The PDK used here is ASAP7 with modified .lib files: the timing, capacitance and power values were changed, while the .lef, .gds and wire RC files are unchanged. All results below are for the modified .lib, and differ from what the original PDK gives.

**src/rtl/bcd_7seg_scan.sv**
```systemverilog
// Time-multiplexed multi-digit BCD to 7-segment scanner with shadowed digit capture.
// Optional leading-zero blanking: define BCD_7SEG_SCAN_LZ_BLANK_EN.
module bcd_7seg_scan #(
    parameter int NUM_DIGITS     = 4,
    parameter int REFRESH_DIV    = 50000,
    parameter bit SEG_ACTIVE_LOW = 1'b0,
    parameter bit AN_ACTIVE_LOW  = 1'b1
) (
    input  logic                    clk,
    input  logic                    rst_n,
    input  logic                    en,
    input  logic                    load,
    input  logic [4*NUM_DIGITS-1:0] bcd_in,
    input  logic [NUM_DIGITS-1:0]   dp_in,
    output logic [6:0]              seg,
    output logic                    dp,
    output logic [NUM_DIGITS-1:0]   an,
    output logic                    frame_done
);

    localparam int IDX_W = $clog2(NUM_DIGITS);
    localparam int DIV_W = $clog2(REFRESH_DIV);
    localparam logic [6:0]            SEG_BLANK = {7{SEG_ACTIVE_LOW}};
    localparam logic [NUM_DIGITS-1:0] AN_OFF    = {NUM_DIGITS{AN_ACTIVE_LOW}};

    logic [4*NUM_DIGITS-1:0] r_shadow;
    logic [NUM_DIGITS-1:0]   r_dp_shadow;
    logic [DIV_W-1:0]        r_div_cnt;
    logic [IDX_W-1:0]        r_idx;
    logic                    r_frame_done;
    logic [6:0]              r_seg;
    logic                    r_dp;
    logic [NUM_DIGITS-1:0]   r_an;

    logic                    w_div_tc;
    logic                    w_idx_last;
    logic [3:0]              w_digit;
    logic [6:0]              w_seg_ah;
    logic [NUM_DIGITS-1:0]   w_onehot;

    function automatic logic [6:0] f_decode(input logic [3:0] d);
        case (d)
            4'd0:    f_decode = 7'b1111110;
            4'd1:    f_decode = 7'b0110000;
            4'd2:    f_decode = 7'b1101101;
            4'd3:    f_decode = 7'b1111001;
            4'd4:    f_decode = 7'b0110011;
            4'd5:    f_decode = 7'b1011011;
            4'd6:    f_decode = 7'b1011111;
            4'd7:    f_decode = 7'b1110000;
            4'd8:    f_decode = 7'b1111111;
            4'd9:    f_decode = 7'b1111011;
            default: f_decode = 7'b0000000;
        endcase
    endfunction

    // NOTE: the shadow is a handful of flops rather than a RAM, so it takes the async reset like any other state.
    always_ff @(posedge clk or negedge rst_n) begin
        if (!rst_n) begin
            r_shadow    <= '0;
            r_dp_shadow <= '0;
        end else if (load) begin
            r_shadow    <= bcd_in;
            r_dp_shadow <= dp_in;
        end
    end

    assign w_div_tc   = (r_div_cnt == DIV_W'(REFRESH_DIV - 1));
    assign w_idx_last = (r_idx == IDX_W'(NUM_DIGITS - 1));

    // NOTE: sequential state uses non-blocking assignments so every flop samples pre-edge values.
    always_ff @(posedge clk or negedge rst_n) begin
        if (!rst_n) begin
            r_div_cnt    <= '0;
            r_idx        <= '0;
            r_frame_done <= 1'b0;
        end else begin
            r_frame_done <= en && w_div_tc && w_idx_last;
            if (en) begin
                if (w_div_tc) begin
                    r_div_cnt <= '0;
                    r_idx     <= w_idx_last ? '0 : r_idx + 1'b1;
                end else begin
                    r_div_cnt <= r_div_cnt + 1'b1;
                end
            end
        end
    end

`ifdef BCD_7SEG_SCAN_LZ_BLANK_EN
    logic [IDX_W-1:0] w_msd;

    // NOTE: w_msd gets a default before the loop, so no latch is inferred.
    always_comb begin
        w_msd = '0;
        for (int i = 1; i < NUM_DIGITS; i++) begin
            if (r_shadow[4*i +: 4] != 4'd0) w_msd = IDX_W'(i);
        end
    end
`endif

    always_comb begin
        w_digit  = r_shadow[{r_idx, 2'b00} +: 4];
        w_seg_ah = f_decode(w_digit);
`ifdef BCD_7SEG_SCAN_LZ_BLANK_EN
        // Digit 0 can never exceed w_msd, so it is always shown.
        if (r_idx > w_msd) w_seg_ah = 7'b0000000;
`endif
    end

    assign w_onehot = NUM_DIGITS'(1) << r_idx;

    // One cycle of latency: outputs reflect the idx/shadow held before this edge.
    always_ff @(posedge clk or negedge rst_n) begin
        if (!rst_n) begin
            r_seg <= SEG_BLANK;
            r_dp  <= SEG_ACTIVE_LOW;
            r_an  <= AN_OFF;
        end else if (en) begin
            r_seg <= w_seg_ah ^ SEG_BLANK;
            r_dp  <= r_dp_shadow[r_idx] ^ SEG_ACTIVE_LOW;
            r_an  <= w_onehot ^ AN_OFF;
        end else begin
            r_seg <= SEG_BLANK;
            r_dp  <= SEG_ACTIVE_LOW;
            r_an  <= AN_OFF;
        end
    end

    assign seg        = r_seg;
    assign dp         = r_dp;
    assign an         = r_an;
    assign frame_done = r_frame_done;

endmodule
```
**config.mk**
```make
export PLATFORM = asap7
export DESIGN_NAME = bcd_7seg_scan
export DESIGN_NICKNAME = d
export VERILOG_FILES = /design/src/rtl/bcd_7seg_scan.sv
export SDC_FILE = /design/constraint.sdc
export NUM_CORES = 1
export LEC_CHECK = 0
export ABC_AREA = 1
export BUFFER_PORTS_ARGS = -buffer_cell BUFx3_ASAP7_75t_R
export CORE_UTILIZATION = 55
export CORNER = WC
export DETAILED_ROUTE_END_ITERATION = 8
export GPL_TIMING_DRIVEN = 0
export PLACE_DENSITY = 0.77
export SYNTH_ARGS = -nofsm -noshare
export SYNTH_HDL_FRONTEND = slang
export SYNTH_SLANG_ARGS = --single-unit
export WC_NLDM_LIB_FILES = /design/modified/asap7sc7p5t_AO_RVT_SS_nldm_211120.lib /design/modified/asap7sc7p5t_INVBUF_RVT_SS_nldm_220122.lib /design/modified/asap7sc7p5t_OA_RVT_SS_nldm_211120.lib /design/modified/asap7sc7p5t_SIMPLE_RVT_SS_nldm_211120.lib /design/modified/asap7sc7p5t_SEQ_RVT_SS_nldm_220123.lib
```
**constraint.sdc**
```tcl
# times in ps, capacitances in fF
create_clock -name clk -period 496 [get_ports clk]
set_clock_uncertainty 5 [all_clocks]
set_input_delay 24.8 -clock clk [delete_from_list [all_inputs] [get_ports clk]]
set_output_delay 24.8 -clock clk [all_outputs]
set_load 2 [all_outputs]
```
**asap7_excerpts/config.mk**
```make
# From asap7/config.mk (excerpt)
# The design's config.mk overrides what is set with ?=.
export DONT_USE_CELLS          = *x1p*_ASAP7* *xp*_ASAP7*
export DONT_USE_CELLS          += SDF* ICG*
export MIN_ROUTING_LAYER       ?= M2
export MIN_CLK_ROUTING_LAYER   ?= M4
export MAX_ROUTING_LAYER       ?= M7
```
**asap7_excerpts/tech.lef**
```lef
# From asap7/lef/asap7_tech_1x_201209.lef (excerpt)
LAYER M2
  TYPE ROUTING ;
  DIRECTION HORIZONTAL ;
  WIDTH 0.018 ;
  PITCH 0.045 0.036 ;
END M2
LAYER M3
  TYPE ROUTING ;
  DIRECTION VERTICAL ;
  PITCH 0.036 ;
  WIDTH 0.018 ;
END M3
LAYER M4
  TYPE ROUTING ;
  DIRECTION HORIZONTAL ;
  PITCH 0.048 ;
  WIDTH 0.024 ;
END M4
LAYER M5
  TYPE ROUTING ;
  DIRECTION VERTICAL ;
  PITCH 0.048 ;
  WIDTH 0.024 ;
END M5
LAYER M6
  TYPE ROUTING ;
  DIRECTION HORIZONTAL ;
  PITCH 0.064 ;
  WIDTH 0.032 ;
END M6
LAYER M7
  TYPE ROUTING ;
  DIRECTION VERTICAL ;
  PITCH 0.064 ;
  WIDTH 0.032 ;
  TYPE ROUTING ;
  DIRECTION VERTICAL ;
END M7
# From asap7/lef/asap7sc7p5t_28_R_1x_220121a.lef (excerpt)
SITE asap7sc7p5t
  CLASS CORE ;
  SIZE 0.054 BY 0.270 ;
END asap7sc7p5t
```
**asap7_excerpts/setRC.tcl**
```tcl
# From asap7/setRC.tcl (excerpt)
# kohm/um and fF/um, for estimates until the routed wires are extracted.
set_layer_rc -layer M2 -resistance 4.62311E-02 -capacitance 1.84542E-01
set_layer_rc -layer M3 -resistance 3.63251E-02 -capacitance 1.53955E-01
set_layer_rc -layer M4 -resistance 2.03083E-02 -capacitance 1.89434E-01
set_layer_rc -layer M5 -resistance 1.93005E-02 -capacitance 1.71593E-01
set_layer_rc -layer M6 -resistance 1.18619E-02 -capacitance 1.76146E-01
set_layer_rc -layer M7 -resistance 1.25311E-02 -capacitance 1.47030E-01
set_wire_rc -signal -resistance 3.23151E-02 -capacitance 1.73323E-01
set_wire_rc -clock -resistance 5.13971E-02 -capacitance 1.44549E-01
```
**asap7_excerpts/modified/cells.lib**
```liberty
/* Modified .lib (not the original ASAP7 values) */
/* An excerpt, not the whole library; the values are the modified ones that the flow read. It holds,
   for a selection of cell families, the type with the most total area after synthesis of the first
   run. It also covers part of the worst setup path after synthesis of the first run. Some of that
   path's arcs have their delay table, with only the index points near the path's slews and loads.
   Where several tables fit an arc's edges, the slowest sets its delay; tables that set no delay on
   this path are left out. The other tables are samples, cut to their first index points. Units and
   nominal conditions, the same in each file, are given once. Other cells, attributes and tables are
   omitted. */
/* /design/modified/asap7sc7p5t_AO_RVT_SS_nldm_211120.lib (modified) */
library (asap7sc7p5t_AO_RVT_SS_nldm_211120) {
  delay_model : table_lookup;
  capacitive_load_unit (1,ff);
  leakage_power_unit : "1pW";
  time_unit : "1ps";
  voltage_unit : "1V";
  input_threshold_pct_fall : 50;
  input_threshold_pct_rise : 50;
  nom_voltage : 0.63;
  output_threshold_pct_fall : 50;
  output_threshold_pct_rise : 50;
  slew_lower_threshold_pct_fall : 10;
  slew_lower_threshold_pct_rise : 10;
  slew_upper_threshold_pct_fall : 90;
  slew_upper_threshold_pct_rise : 90;
  lu_table_template (delay_template_7x7_x1) {
    variable_1 : input_net_transition;
    variable_2 : total_output_net_capacitance;
  }
  cell (AO21x1_ASAP7_75t_R) {
    area : 0.08748;
    leakage_power () {
      value : 1053.08;
    }
    pin (Y) {
      direction : output;
      function : "(A1 * A2) + (B)";
      timing () {
        related_pin : "A1";
        timing_sense : positive_unate;
        timing_type : combinational;
        cell_rise (delay_template_7x7_x1) {
          index_1 ("5, 10");
          index_2 ("0.72, 1.44, 2.88");
          values ( \
            "41.4564, 50.278, 66.5309", \
            "43.5778, 52.4047, 68.6552" \
          );
        }
      }
    }
    pin (A1) {
      direction : input;
      capacitance : 0.658568;
    }
    pin (A2) {
      direction : input;
      capacitance : 0.676163;
    }
    pin (B) {
      direction : input;
      capacitance : 0.6773;
    }
  }
}
/* /design/modified/asap7sc7p5t_INVBUF_RVT_SS_nldm_220122.lib (modified) */
library (asap7sc7p5t_INVBUF_RVT_SS_nldm_211120) {
  lu_table_template (delay_template_7x7_x1) {
    variable_1 : input_net_transition;
    variable_2 : total_output_net_capacitance;
  }
  cell (BUFx2_ASAP7_75t_R) {
    area : 0.0729;
    leakage_power () {
      value : 2149.93;
    }
    pin (Y) {
      direction : output;
      function : "A";
    }
    pin (A) {
      direction : input;
      capacitance : 0.6078;
    }
  }
  cell (BUFx6f_ASAP7_75t_R) {
    area : 0.1458;
    pin (Y) {
      direction : output;
      function : "A";
      timing () {
        related_pin : "A";
        timing_sense : positive_unate;
        timing_type : combinational;
        cell_fall (delay_template_7x7_x1) {
          index_1 ("40, 80");
          index_2 ("11.52, 23.04");
          values ( \
            "50.9719, 62.3257", \
            "63.1964, 74.812" \
          );
        }
      }
    }
    pin (A) {
      direction : input;
      capacitance : 1.34309;
    }
  }
  cell (INVx1_ASAP7_75t_R) {
    area : 0.04374;
    leakage_power () {
      value : 664.729;
    }
    pin (Y) {
      direction : output;
      function : "!A";
      timing () {
        related_pin : "A";
        timing_sense : negative_unate;
        timing_type : combinational;
        cell_fall (delay_template_7x7_x1) {
          index_1 ("10, 20, 40");
          index_2 ("1.44, 2.88");
          values ( \
            "12.936, 19.6909", \
            "16.5727, 23.2884", \
            "22.5922, 30.6472" \
          );
        }
      }
    }
    pin (A) {
      direction : input;
      capacitance : 0.555615;
    }
  }
}
/* /design/modified/asap7sc7p5t_OA_RVT_SS_nldm_211120.lib (modified) */
library (asap7sc7p5t_OA_RVT_SS_nldm_211120) {
  lu_table_template (delay_template_7x7_x1) {
    variable_1 : input_net_transition;
    variable_2 : total_output_net_capacitance;
  }
  cell (OAI21x1_ASAP7_75t_R) {
    area : 0.11664;
    leakage_power () {
      value : 1527.37;
    }
    pin (Y) {
      direction : output;
      function : "(!A1 * !A2) + (!B)";
      timing () {
        related_pin : "B";
        timing_sense : negative_unate;
        timing_type : combinational;
        when : "(!A1 * A2)";
        cell_fall (delay_template_7x7_x1) {
          index_1 ("40, 80, 160");
          index_2 ("2.88, 5.76");
          values ( \
            "35.5514, 49.3328", \
            "47.2094, 64.0589", \
            "63.1278, 85.9452" \
          );
        }
      }
    }
    pin (A1) {
      direction : input;
      capacitance : 1.25445;
    }
    pin (A2) {
      direction : input;
      capacitance : 1.06673;
    }
    pin (B) {
      direction : input;
      capacitance : 1.42442;
    }
  }
}
/* /design/modified/asap7sc7p5t_SIMPLE_RVT_SS_nldm_211120.lib (modified) */
library (asap7sc7p5t_SIMPLE_RVT_SS_nldm_211120) {
  lu_table_template (delay_template_7x7_x1) {
    variable_1 : input_net_transition;
    variable_2 : total_output_net_capacitance;
  }
  power_lut_template (power_template_7x7_x1) {
    variable_1 : input_transition_time;
    variable_2 : total_output_net_capacitance;
  }
  cell (AND4x1_ASAP7_75t_R) {
    area : 0.10206;
    leakage_power () {
      value : 1106.72;
    }
    pin (Y) {
      direction : output;
      function : "(A * B * C * D)";
      timing () {
        related_pin : "A";
        timing_sense : positive_unate;
        timing_type : combinational;
        cell_rise (delay_template_7x7_x1) {
          index_1 ("5, 10, 20");
          index_2 ("0.72, 1.44, 2.88");
          values ( \
            "54.8558, 63.9761, 79.4529", \
            "56.3097, 65.3975, 80.7589", \
            "59.5953, 68.6911, 84.0738" \
          );
        }
      }
    }
    pin (A) {
      direction : input;
      capacitance : 0.558592;
    }
    pin (B) {
      direction : input;
      capacitance : 0.51605;
    }
    pin (C) {
      direction : input;
      capacitance : 0.512382;
    }
    pin (D) {
      direction : input;
      capacitance : 0.531746;
    }
  }
  cell (NAND2x1_ASAP7_75t_R) {
    area : 0.08748;
    leakage_power () {
      value : 1336.07;
    }
    pin (Y) {
      direction : output;
      function : "(!A) + (!B)";
      timing () {
        related_pin : "A";
        timing_sense : negative_unate;
        timing_type : combinational;
        cell_rise (delay_template_7x7_x1) {
          index_1 ("10, 20, 40");
          index_2 ("1.44, 2.88, 5.76");
          values ( \
            "23.7405, 34.0924, 54.4473", \
            "27.6329, 37.9851, 58.4482", \
            "35.7972, 46.3291, 66.3881" \
          );
        }
      }
      internal_power () {
        related_pin : "B";
        rise_power (power_template_7x7_x1) {
          index_1 ("5, 10");
          index_2 ("0.72, 1.44");
          values ( \
            "0.171866, 0.177241", \
            "0.164807, 0.171538" \
          );
        }
      }
    }
    pin (A) {
      direction : input;
      capacitance : 0.943397;
    }
    pin (B) {
      direction : input;
      capacitance : 0.942933;
    }
  }
  cell (NOR2x1_ASAP7_75t_R) {
    area : 0.08748;
    leakage_power () {
      value : 1217.28;
    }
    pin (Y) {
      direction : output;
      function : "(!A * !B)";
      internal_power () {
        related_pin : "B";
        rise_power (power_template_7x7_x1) {
          index_1 ("5, 10, 20");
          index_2 ("0.72, 1.44, 2.88");
          values ( \
            "0.254269, 0.25797, 0.260002", \
            "0.247452, 0.251891, 0.255604", \
            "0.241952, 0.245563, 0.251107" \
          );
        }
      }
    }
    pin (A) {
      direction : input;
      capacitance : 1.17526;
    }
    pin (B) {
      direction : input;
      capacitance : 1.19457;
    }
  }
  cell (NOR2x2_ASAP7_75t_R) {
    area : 0.1458;
    pin (Y) {
      direction : output;
      function : "(!A * !B)";
      timing () {
        related_pin : "A";
        timing_sense : negative_unate;
        timing_type : combinational;
        cell_rise (delay_template_7x7_x1) {
          index_1 ("10, 20, 40, 80");
          index_2 ("1.44, 2.88, 5.76, 11.52");
          values ( \
            "19.1186, 24.9533, 36.4368, 59.2354", \
            "22.5576, 28.4299, 39.9569, 62.7658", \
            "27.1932, 34.1301, 46.3771, 69.1651", \
            "32.8075, 41.6297, 56.4959, 81.8843" \
          );
        }
      }
    }
    pin (A) {
      direction : input;
      capacitance : 2.26266;
    }
    pin (B) {
      direction : input;
      capacitance : 2.40902;
    }
  }
  cell (OR3x1_ASAP7_75t_R) {
    area : 0.08748;
    leakage_power () {
      value : 1406.04;
    }
    pin (Y) {
      direction : output;
      function : "(A) + (B) + (C)";
      timing () {
        related_pin : "A";
        timing_sense : positive_unate;
        timing_type : combinational;
        cell_rise (delay_template_7x7_x1) {
          index_1 ("5, 10, 20");
          index_2 ("0.72, 1.44");
          values ( \
            "28.6837, 35.9503", \
            "31.284, 38.5864", \
            "36.4698, 43.7334" \
          );
        }
      }
    }
    pin (A) {
      direction : input;
      capacitance : 0.571146;
    }
    pin (B) {
      direction : input;
      capacitance : 0.531339;
    }
    pin (C) {
      direction : input;
      capacitance : 0.531881;
    }
  }
  cell (TIEHIx1_ASAP7_75t_R) {
    area : 0.04374;
    leakage_power () {
      value : 1.24137;
    }
    pin (H) {
      direction : output;
      function : "1";
    }
  }
  cell (XOR2x2_ASAP7_75t_R) {
    area : 0.16038;
    leakage_power () {
      value : 4542.31;
    }
    pin (Y) {
      direction : output;
      function : "(A * !B) + (!A * B)";
      timing () {
        related_pin : "A";
        timing_sense : positive_unate;
        timing_type : combinational;
        when : "!B";
        cell_rise (delay_template_7x7_x1) {
          index_1 ("5, 10, 20");
          index_2 ("1.44, 2.88");
          values ( \
            "56.0461, 66.4054", \
            "58.5174, 68.8545", \
            "62.7746, 73.1114" \
          );
        }
      }
    }
    pin (A) {
      direction : input;
      capacitance : 1.17768;
    }
    pin (B) {
      direction : input;
      capacitance : 1.25261;
    }
  }
}
/* /design/modified/asap7sc7p5t_SEQ_RVT_SS_nldm_220123.lib (modified) */
library (asap7sc7p5t_SEQ_RVT_SS_nldm_220123) {
  lu_table_template (delay_template_7x7) {
    variable_1 : input_net_transition;
    variable_2 : total_output_net_capacitance;
  }
  power_lut_template (passive_power_template_7x1) {
    variable_1 : input_transition_time;
  }
  cell (DFFASRHQNx1_ASAP7_75t_R) {
    area : 0.37908;
    leakage_power () {
      value : 2642.9;
    }
    pin (QN) {
      direction : output;
      function : "IQN";
      timing () {
        related_pin : "CLK";
        timing_sense : non_unate;
        timing_type : rising_edge;
        cell_fall (delay_template_7x7) {
          index_1 ("5, 10");
          index_2 ("1.44, 2.88, 5.76, 11.52");
          values ( \
            "83.4195, 96.6214, 115.733, 146.112", \
            "85.143, 98.3475, 117.446, 147.859" \
          );
        }
      }
    }
    pin (CLK) {
      direction : input;
      capacitance : 0.48606;
      internal_power () {
        when : "(!D * !RESETN * !SETN * !QN)";
        rise_power (passive_power_template_7x1) {
          index_1 ("5, 10");
          values ( \
            "0.197409, 0.195947" \
          );
        }
      }
    }
    pin (D) {
      direction : input;
      capacitance : 0.591148;
    }
    pin (RESETN) {
      direction : input;
      capacitance : 0.788508;
    }
    pin (SETN) {
      direction : input;
      capacitance : 1.14958;
    }
    ff (IQN,IQNN) {
      clear : "!SETN";
      clocked_on : "CLK";
      next_state : "!D";
      preset : "!RESETN";
    }
  }
}
```
The following results are with the modified .lib, not the original.
The excerpt's cells in the synthesized netlist of the first run
- instances and area (cell ; count ; total area (sq um)):
    DFFASRHQNx1 ; 51 ; 19.333
    NOR2x1 ; 65 ; 5.686
    NAND2x1 ; 60 ; 5.249
    INVx1 ; 74 ; 3.237
    OAI21x1 ; 27 ; 3.149
    AO21x1 ; 23 ; 2.012
    NOR2x2 ; 6 ; 0.875
    XOR2x2 ; 4 ; 0.642
    BUFx2 ; 7 ; 0.510
    BUFx6f ; 2 ; 0.292
    AND4x1 ; 2 ; 0.204
    OR3x1 ; 1 ; 0.087
    TIEHIx1 ; 1 ; 0.044
    other types (14) ; 43 ; 6.065
    total ; 366 ; 47.385

Worst setup path after synthesis of the first run, arc by arc
Ideal clock, no wire load.
- path type: reg-to-reg
- launch clock arrival: 0.0 ps
- arc by arc (cell ; arc ; edge in and out ; input slew (ps) ; output load (fF) ; arc delay (ps)):
    DFFASRHQNx1 ; CLK->QN ; rise->fall ; 0.0 ; 4.62 ; 106.4
    BUFx6f ; A->Y ; fall->fall ; 71.0 ; 12.12 ; 61.0
    NAND2x1 ; A->Y ; fall->rise ; 33.4 ; 3.16 ; 45.5
    OAI22x1 ; B1->Y ; rise->fall ; 63.4 ; 2.26 ; 36.8
    NOR2x2 ; A->Y ; fall->rise ; 42.7 ; 5.52 ; 46.0
    OAI21x1 ; B->Y ; rise->fall ; 65.4 ; 3.07 ; 44.0
    NAND2x1 ; B->Y ; fall->rise ; 51.0 ; 0.56 ; 26.0
    INVx1 ; A->Y ; rise->fall ; 28.0 ; 2.26 ; 23.1
    NOR2x2 ; A->Y ; fall->rise ; 27.2 ; 0.59 ; 20.5
- arrival: 409.5 ps
- required time: 455.2 ps
- slack: 45.6 ps

The following results are with the modified .lib, not the original.
==> results.txt, run 1 <==
----------------------------------------------------
[GRT]
  Total GRT Usage ... 8.903%
  First-pass GRT wire length ... 1.459 mm
  Congestion Overflow GR ... 0
  Vias in the first global route ... 3323
  Largest net degree at the start of global routing ... 48

[Critical path]
  Req. time, crit path ... 585 ps
  CP startpoint kind ... register
  Reg2Reg Depth ... 7
  R2r endpoint ... seg[4]
  CP max stage delay ... 131 ps
  Cell breakdown of the critical path ... BUFx6f > NAND2x1 > OAI22x1 > NOR2x2 > OAI21x1 > INVx4 > AND2x4
  Start point of the critical path ... r_idx[0]
  Setup slack, reg-to-reg ... 25 ps
  Category of the critical setup timing path ... reg -> reg
  Type of element capturing the critical path ... register
  Critical path arrival ... 560 ps
  Largest driver fanout on the critical path ... 10
  Reg-to-Reg Start ... r_idx[0]
  Slowest stage cell, crit path ... DFFASRHQNx1_ASAP7_75t_R

[Timing]
  Shortest period the worst path allows ... 471.2 ps
  Final setup violation count ... 0
  Max-slew violations ... 0
  Max_slew headroom ... 53.58%
  Unrepaired setup endpoints after global routing ... no
  Hold Worst Slack ... 5.043 ps
  Share of the clock period used by the worst path ... 95.00%
  Final hold violation count ... 0
  Highest Clock Rate ... 2.122 GHz
  Worst slew pin tran ... 148.5 ps
  Post-Route Setup TNS ... 0 ps

[Clock network]
  Cell at the root of the clock tree ... BUFx2_ASAP7_75t_R
  CTS tree ... done
  Clock-pin transition on the worst setup and hold timing paths ... 95 ps
  Number of buffers added by the clock tree synthesis step ... 5
  Level count of the clock H-tree ... 2
  Skew-Pair Late Insertion Delay ... 110 ps
  Number of buffers on the longest clock path ... 2
  Clock Sink Count ... 51

[Routing]
  Sum of routed wire length over all layers ... 839 µm
  Detailed-routed wire length on M3 ... 440 µm
  Post-detailed-route via-to-cell ratio ... 5.505
  Initial drt markers ... 100
  Average detailed-routed wire length per instance ... 1.394 µm
  M4 wirelength from detailed routing ... 76 µm
  Post-route DRC violation count ... 0
  Routed length on M2 ... 302 µm
  Vias after detailed routing ... 3314
  Antenna Nets Post-Route ... 0
  First-pass DRT Iterations ... 3

[Finish]
  Share of cells above drive strength 1 ... 29.96%
  Layout overhead on the synthesized area ... 29.14%
  Layout net count ... 557
  Final core occ ... 72.19%
  Diodes inserted ... 0
  Top library cells by usage in the layout, fill and taps aside ... 86 x BUFx2_ASAP7_75t_R, 74 x INVx1_ASAP7_75t_R, 65 x NOR2x1_ASAP7_75t_R
  Commonest non-fill, non-tap cell in the layout ... BUFx2_ASAP7_75t_R

[Run status]
  Result of the run ... completed

[Place]
  PortBufs ... 35
  GP Congestion ... 0.5492
  Detailed-placement wirelength estimate ... 581 µm

[Pwr]
  Cell leakage power ... 582.3 nW
  Final total power ... 0.2838 mW
  Worst ir drop on vdd ... 1394 µV
  P per Cell Area ... 4638 nW/µm²

[Min path]
  Worst min-delay path class ... in -> async

[Synthesis]
  Yosys top cell by area ... DFFASRHQNx1_ASAP7_75t_R
  Flip-flop and latch count after synthesis ... 51
  Most area-consuming cells after synthesis ... DFFASRHQNx1_ASAP7_75t_R 41%, NOR2x1_ASAP7_75t_R 12%, NAND2x1_ASAP7_75t_R 11%
  Share of the yosys chip area belonging to registers ... 40.80%
  Mean Syn Cell Area ... 0.1295 µm²
  Gate Count Post-Synth ... 366
  Synth Cell Area ... 47.39 µm²
  Top-area cell type share of the netlist area ... 40.80%
  Count of unique library cells instantiated by Yosys ... 27
  Syn. warnings ... 1

[Floorplan]
  I/O pin cnt ... 37
  Die Area ... 127.3 µm²
  Die H ... 11.28 µm
  Die W ... 11.28 µm
  Starting density of the core ... 55.90%
  Core footprint ... 84.77 µm²
  Rows ... 34

[Job]
  Number of max-capacitance violations reported ... 0

----------------------------------------------------
==> cells by family (layout without fill, tap and decap cells) <==
group,Yosys count,count (layout),synth area share (%)
XOR/XNOR,5,5,1.692
flip-flops,51,51,40.80
AND/OR/NAND/NOR,164,164,34.80
buffers and inverters,91,209,10.49
AO/OA/AOI/OAI,54,54,12.12
other,1,51,0.09231
==> worst max-delay path: cells and delay by family, from the launching register on <==
family	cells	cell delay, ps
AO/OA/AOI/OAI	2	79
AND/OR/NAND/NOR	3	144
buffers and inverters	2	96
flip-flops	1	131
==> state kept, by name, indices dropped and copies added, names as in the netlist <==
register     count
an               4
dp               1
frame_done       1
r_div_cnt       16
r_dp_shadow      4
r_idx            2
r_shadow        16
seg              7
==> routing by layer <==
| layer | vias up | global-route usage, % | part of all wire [%] |
|---|---|---|---|
| M4 | 21 | 2.615 | 9.1 |
| M2 | 1792 | 19.69 | 36 |
| M3 | 131 | 18.93 | 52 |
| M5 | 0 | 2.011 | 2.4 |
| M1 | 1370 | - | - |
| M7 | - | 0 | 0 |
| M6 | 0 | 0 | 0 |
==> cell usage after synthesis, drive strengths merged <==
library cell  count
NOR2             71
OAI22             2
AND2              3
XNOR2             1
DFFASRHQN        51
NAND3            17
OAI21            27
OA22              2
OR3               1
XOR2              4
TIEHI             1
AND3              2
BUF              12
INV              79
NAND2            68
AND4              2
AO21             23
==> report_power, final <==
part           internal, mW  switching, mW
clock                0.0169         0.0348
combinational        0.0541         0.0718
sequential           0.0897         0.0158
==> worst max path at each step <==
stage                        end  slack (ps)  cells past startpoint
after CTS                 seg[6]           4                      9
final                     seg[4]          25                      7
after floorplan           seg[6]          46                      8
after global placement    seg[6]          14                      9
after global routing      seg[6]           6                      8
after detailed placement  seg[6]          11                      9
==> per-stage QoR <==
step	std cells	worst slack, ps	cell area [µm²]
CTS	594	4.415	60.55
finish	602	24.81	61.19
global placement	519	14.45	54.62
global route	602	5.652	61.19
floorplan	416	45.64	49.57
detailed placement	519	10.88	54.62
==> timing repair <==
action | in CTS | in global routing
setup buffers | 0 | 8
hold buffers | 67 | 0
hold endpoints to repair | 74 | 0
setup endpoints to repair | 0 | 9
==> layout make-up <==
type                            count  area (µm²)
Multi-Input combinational cell    223       23.09
Clock buffer                        6      0.5395
Tap cell                           68       1.983
Timing Repair Buffer              110       8.631
Clock inverter                      2      0.4082
Buffer                             12       1.268
Sequential cell                    51       19.33
Inverter                           79       3.703
Fill cell                         454       23.58
Tie cell                           51       2.231
(Power assumes the default switching activity.)
==> run 2: changes to the inputs <==
--- a/config.mk
+++ b/config.mk
@@ -7,6 +7,7 @@
 export LEC_CHECK = 0
 export ABC_AREA = 1
 export BUFFER_PORTS_ARGS = -buffer_cell BUFx3_ASAP7_75t_R
+export CORE_MARGIN = 1.5
 export CORE_UTILIZATION = 55
 export CORNER = WC
 export DETAILED_ROUTE_END_ITERATION = 8
The following results are with the modified .lib, not the original.
==> run 2 against run 1 <==
  * Worst hold slack improved by 0.60 ps
  * Design area fell by 0.17%
  * Register-to-register slack got worse by 7 ps
  * Clock power fell by 4%
  * Via count rose by 1.5%
  * Maximum frequency fell by 1.5%
  * Global-route usage fell by 1.4 points
  * Sequential power barely moved
  * Critical path depth rose by 1
  * Largest power group unchanged
==> results.txt, run 2 (synthesized netlist as in run 1, its figures left out) <==
----------------------------------------------------
[Timing]
  Final hold violation count ... 0
  Worst slew pin tran ... 139.8 ps
  Highest Clock Rate ... 2.091 GHz
  Max_slew headroom ... 56.31%
  Share of the clock period used by the worst path ... 96.43%
  Final setup violation count ... 0
  Max-slew violations ... 0
  Post-Route Setup TNS ... 0 ps
  Unrepaired setup endpoints after global routing ... no
  Shortest period the worst path allows ... 478.3 ps

[Critical path]
  Req. time, crit path ... 572 ps
  Largest driver fanout on the critical path ... 10
  Category of the critical setup timing path ... reg -> reg
  Critical path arrival ... 554 ps
  Type of element capturing the critical path ... register
  CP startpoint kind ... register

[Floorplan]
  Starting density of the core ... 57.59%
  Rows ... 33
  Die W ... 12.28 µm
  Die Area ... 150.8 µm²
  Die H ... 12.28 µm
  Core footprint ... 82.27 µm²
  I/O pin cnt ... 37

[Pwr]
  Cell leakage power ... 580.6 nW
  Final total power ... 0.2821 mW
  Worst ir drop on vdd ... 1366 µV
  P per Cell Area ... 4618 nW/µm²

[Place]
  GP Congestion ... 0.5549
  Detailed-placement wirelength estimate ... 608.4 µm
  PortBufs ... 35

[Clock network]
  Number of buffers added by the clock tree synthesis step ... 5
  Number of buffers on the longest clock path ... 2
  Level count of the clock H-tree ... 2
  Cell at the root of the clock tree ... BUFx2_ASAP7_75t_R
  Clock Sink Count ... 51
  CTS tree ... done
  Clock-pin transition on the worst setup and hold timing paths ... 101 ps
  Skew-Pair Late Insertion Delay ... 111 ps

[GRT]
  Largest net degree at the start of global routing ... 48
  Congestion Overflow GR ... 0
  Total GRT Usage ... 7.489%
  First-pass GRT wire length ... 1.487 mm
  Vias in the first global route ... 3258

[Routing]
  Average detailed-routed wire length per instance ... 1.495 µm
  Sum of routed wire length over all layers ... 897 µm
  M4 wirelength from detailed routing ... 74 µm
  Post-detailed-route via-to-cell ratio ... 5.607
  Antenna Nets Post-Route ... 0
  Initial drt markers ... 74
  Detailed-routed wire length on M3 ... 470 µm
  Routed length on M2 ... 324 µm
  Vias after detailed routing ... 3364
  Post-route DRC violation count ... 0
  First-pass DRT Iterations ... 4

[Finish]
  Layout overhead on the synthesized area ... 28.92%
  Commonest non-fill, non-tap cell in the layout ... BUFx2_ASAP7_75t_R
  Share of cells above drive strength 1 ... 29.96%
  Final-layout fill cell count ... 418
  Diodes inserted ... 0
  Layout net count ... 557
  Top library cells by usage in the layout, fill and taps aside ... 86 x BUFx2_ASAP7_75t_R, 74 x INVx1_ASAP7_75t_R, 65 x NOR2x1_ASAP7_75t_R
  Final core occ ... 74.25%

[Min path]
  Worst min-delay path class ... in -> async

[Job]
  Number of max-capacitance violations reported ... 0

[Run status]
  Result of the run ... completed

----------------------------------------------------
-- run 2: cell count changes in the layout (fill, tap and decap cells not counted), sizes merged --
cell,before,now
BUF,128,127
INV,80,81
-- run 2: metrics by stage --
step	hold WS (ps)	instances	setup WS (ps)	area [µm²]
4_1_cts	4.507	593	3.801	60.52
2_1_floorplan	-20.04	416	45.64	49.57
3_5_place_dp	79.93	517	10.34	54.56
6_report	5.639	600	17.73	61.09
3_3_place_gp	79.26	517	14.92	54.56
5_1_grt	3.403	600	3.869	61.09
-- run 2: final timing paths --
path	from	to	slack, ps	cells past startpoint
max in group asynchronous	rst_n	r_shadow[14]	405	5
hold reg to reg	r_div_cnt[13]	r_div_cnt[13]	106	2
min in group clk	en	r_div_cnt[1]	8	6
setup / recovery	r_idx[0]	seg[6]	18	8
setup reg to reg	r_idx[0]	seg[6]	18	8
hold / removal	rst_n	an[1]	6	5
-- run 2: final cells by class --
class | count | area (µm²) | share of cell area [%]
Buffer | 12 | 1.268 | 2.076
Clock buffer | 5 | 0.3645 | 0.5967
Clock inverter | 3 | 0.5395 | 0.8831
Inverter | 79 | 3.703 | 6.062
Multi-Input combinational cell | 223 | 23.09 | 37.80
Sequential cell | 51 | 19.33 | 31.65
Tap cell | 66 | 1.925 | 3.150
Tie cell | 51 | 2.231 | 3.652
Timing Repair Buffer | 110 | 8.631 | 14.13
-- run 2: worst max-delay path, cell delays in order (launching register included) --
cell and delay [ps]:
DFFASRHQNx1_ASAP7_75t_R 133, BUFx6f_ASAP7_75t_R 63, NAND2x1_ASAP7_75t_R 51, OAI22x1_ASAP7_75t_R 39, NOR2x2_ASAP7_75t_R 41, OAI21x1_ASAP7_75t_R 43
NAND2x1_ASAP7_75t_R 27, INVx1_ASAP7_75t_R 23, NOR2x2_ASAP7_75t_R 21
-- run 2: power by group --
group / total, mW / leakage (nW) / switching (mW) / internal, mW
sequential: 0.106 / 82.5 / 0.0160 / 0.0897
clock: 0.0499 / 10.6 / 0.0369 / 0.0129
combinational: 0.126 / 487 / 0.0719 / 0.0540
-- run 2: per-layer routing --
metal	GRT usage (%)	vias to the layer above	part of all wire (%)
M1	-	1370	-
M2	16.24	1817	36
M3	16.40	155	52
M4	1.720	22	8.2
M5	1.797	0	3.0
M6	0	0	0
M7	0	-	0
-- run 2: timing repair --
item,4_1_cts,5_1_grt
endpoints found under the setup margin,1,5
hold endpoints to repair,73,0
hold buffers,67,0
setup buffers,1,7
pin swaps,0,1
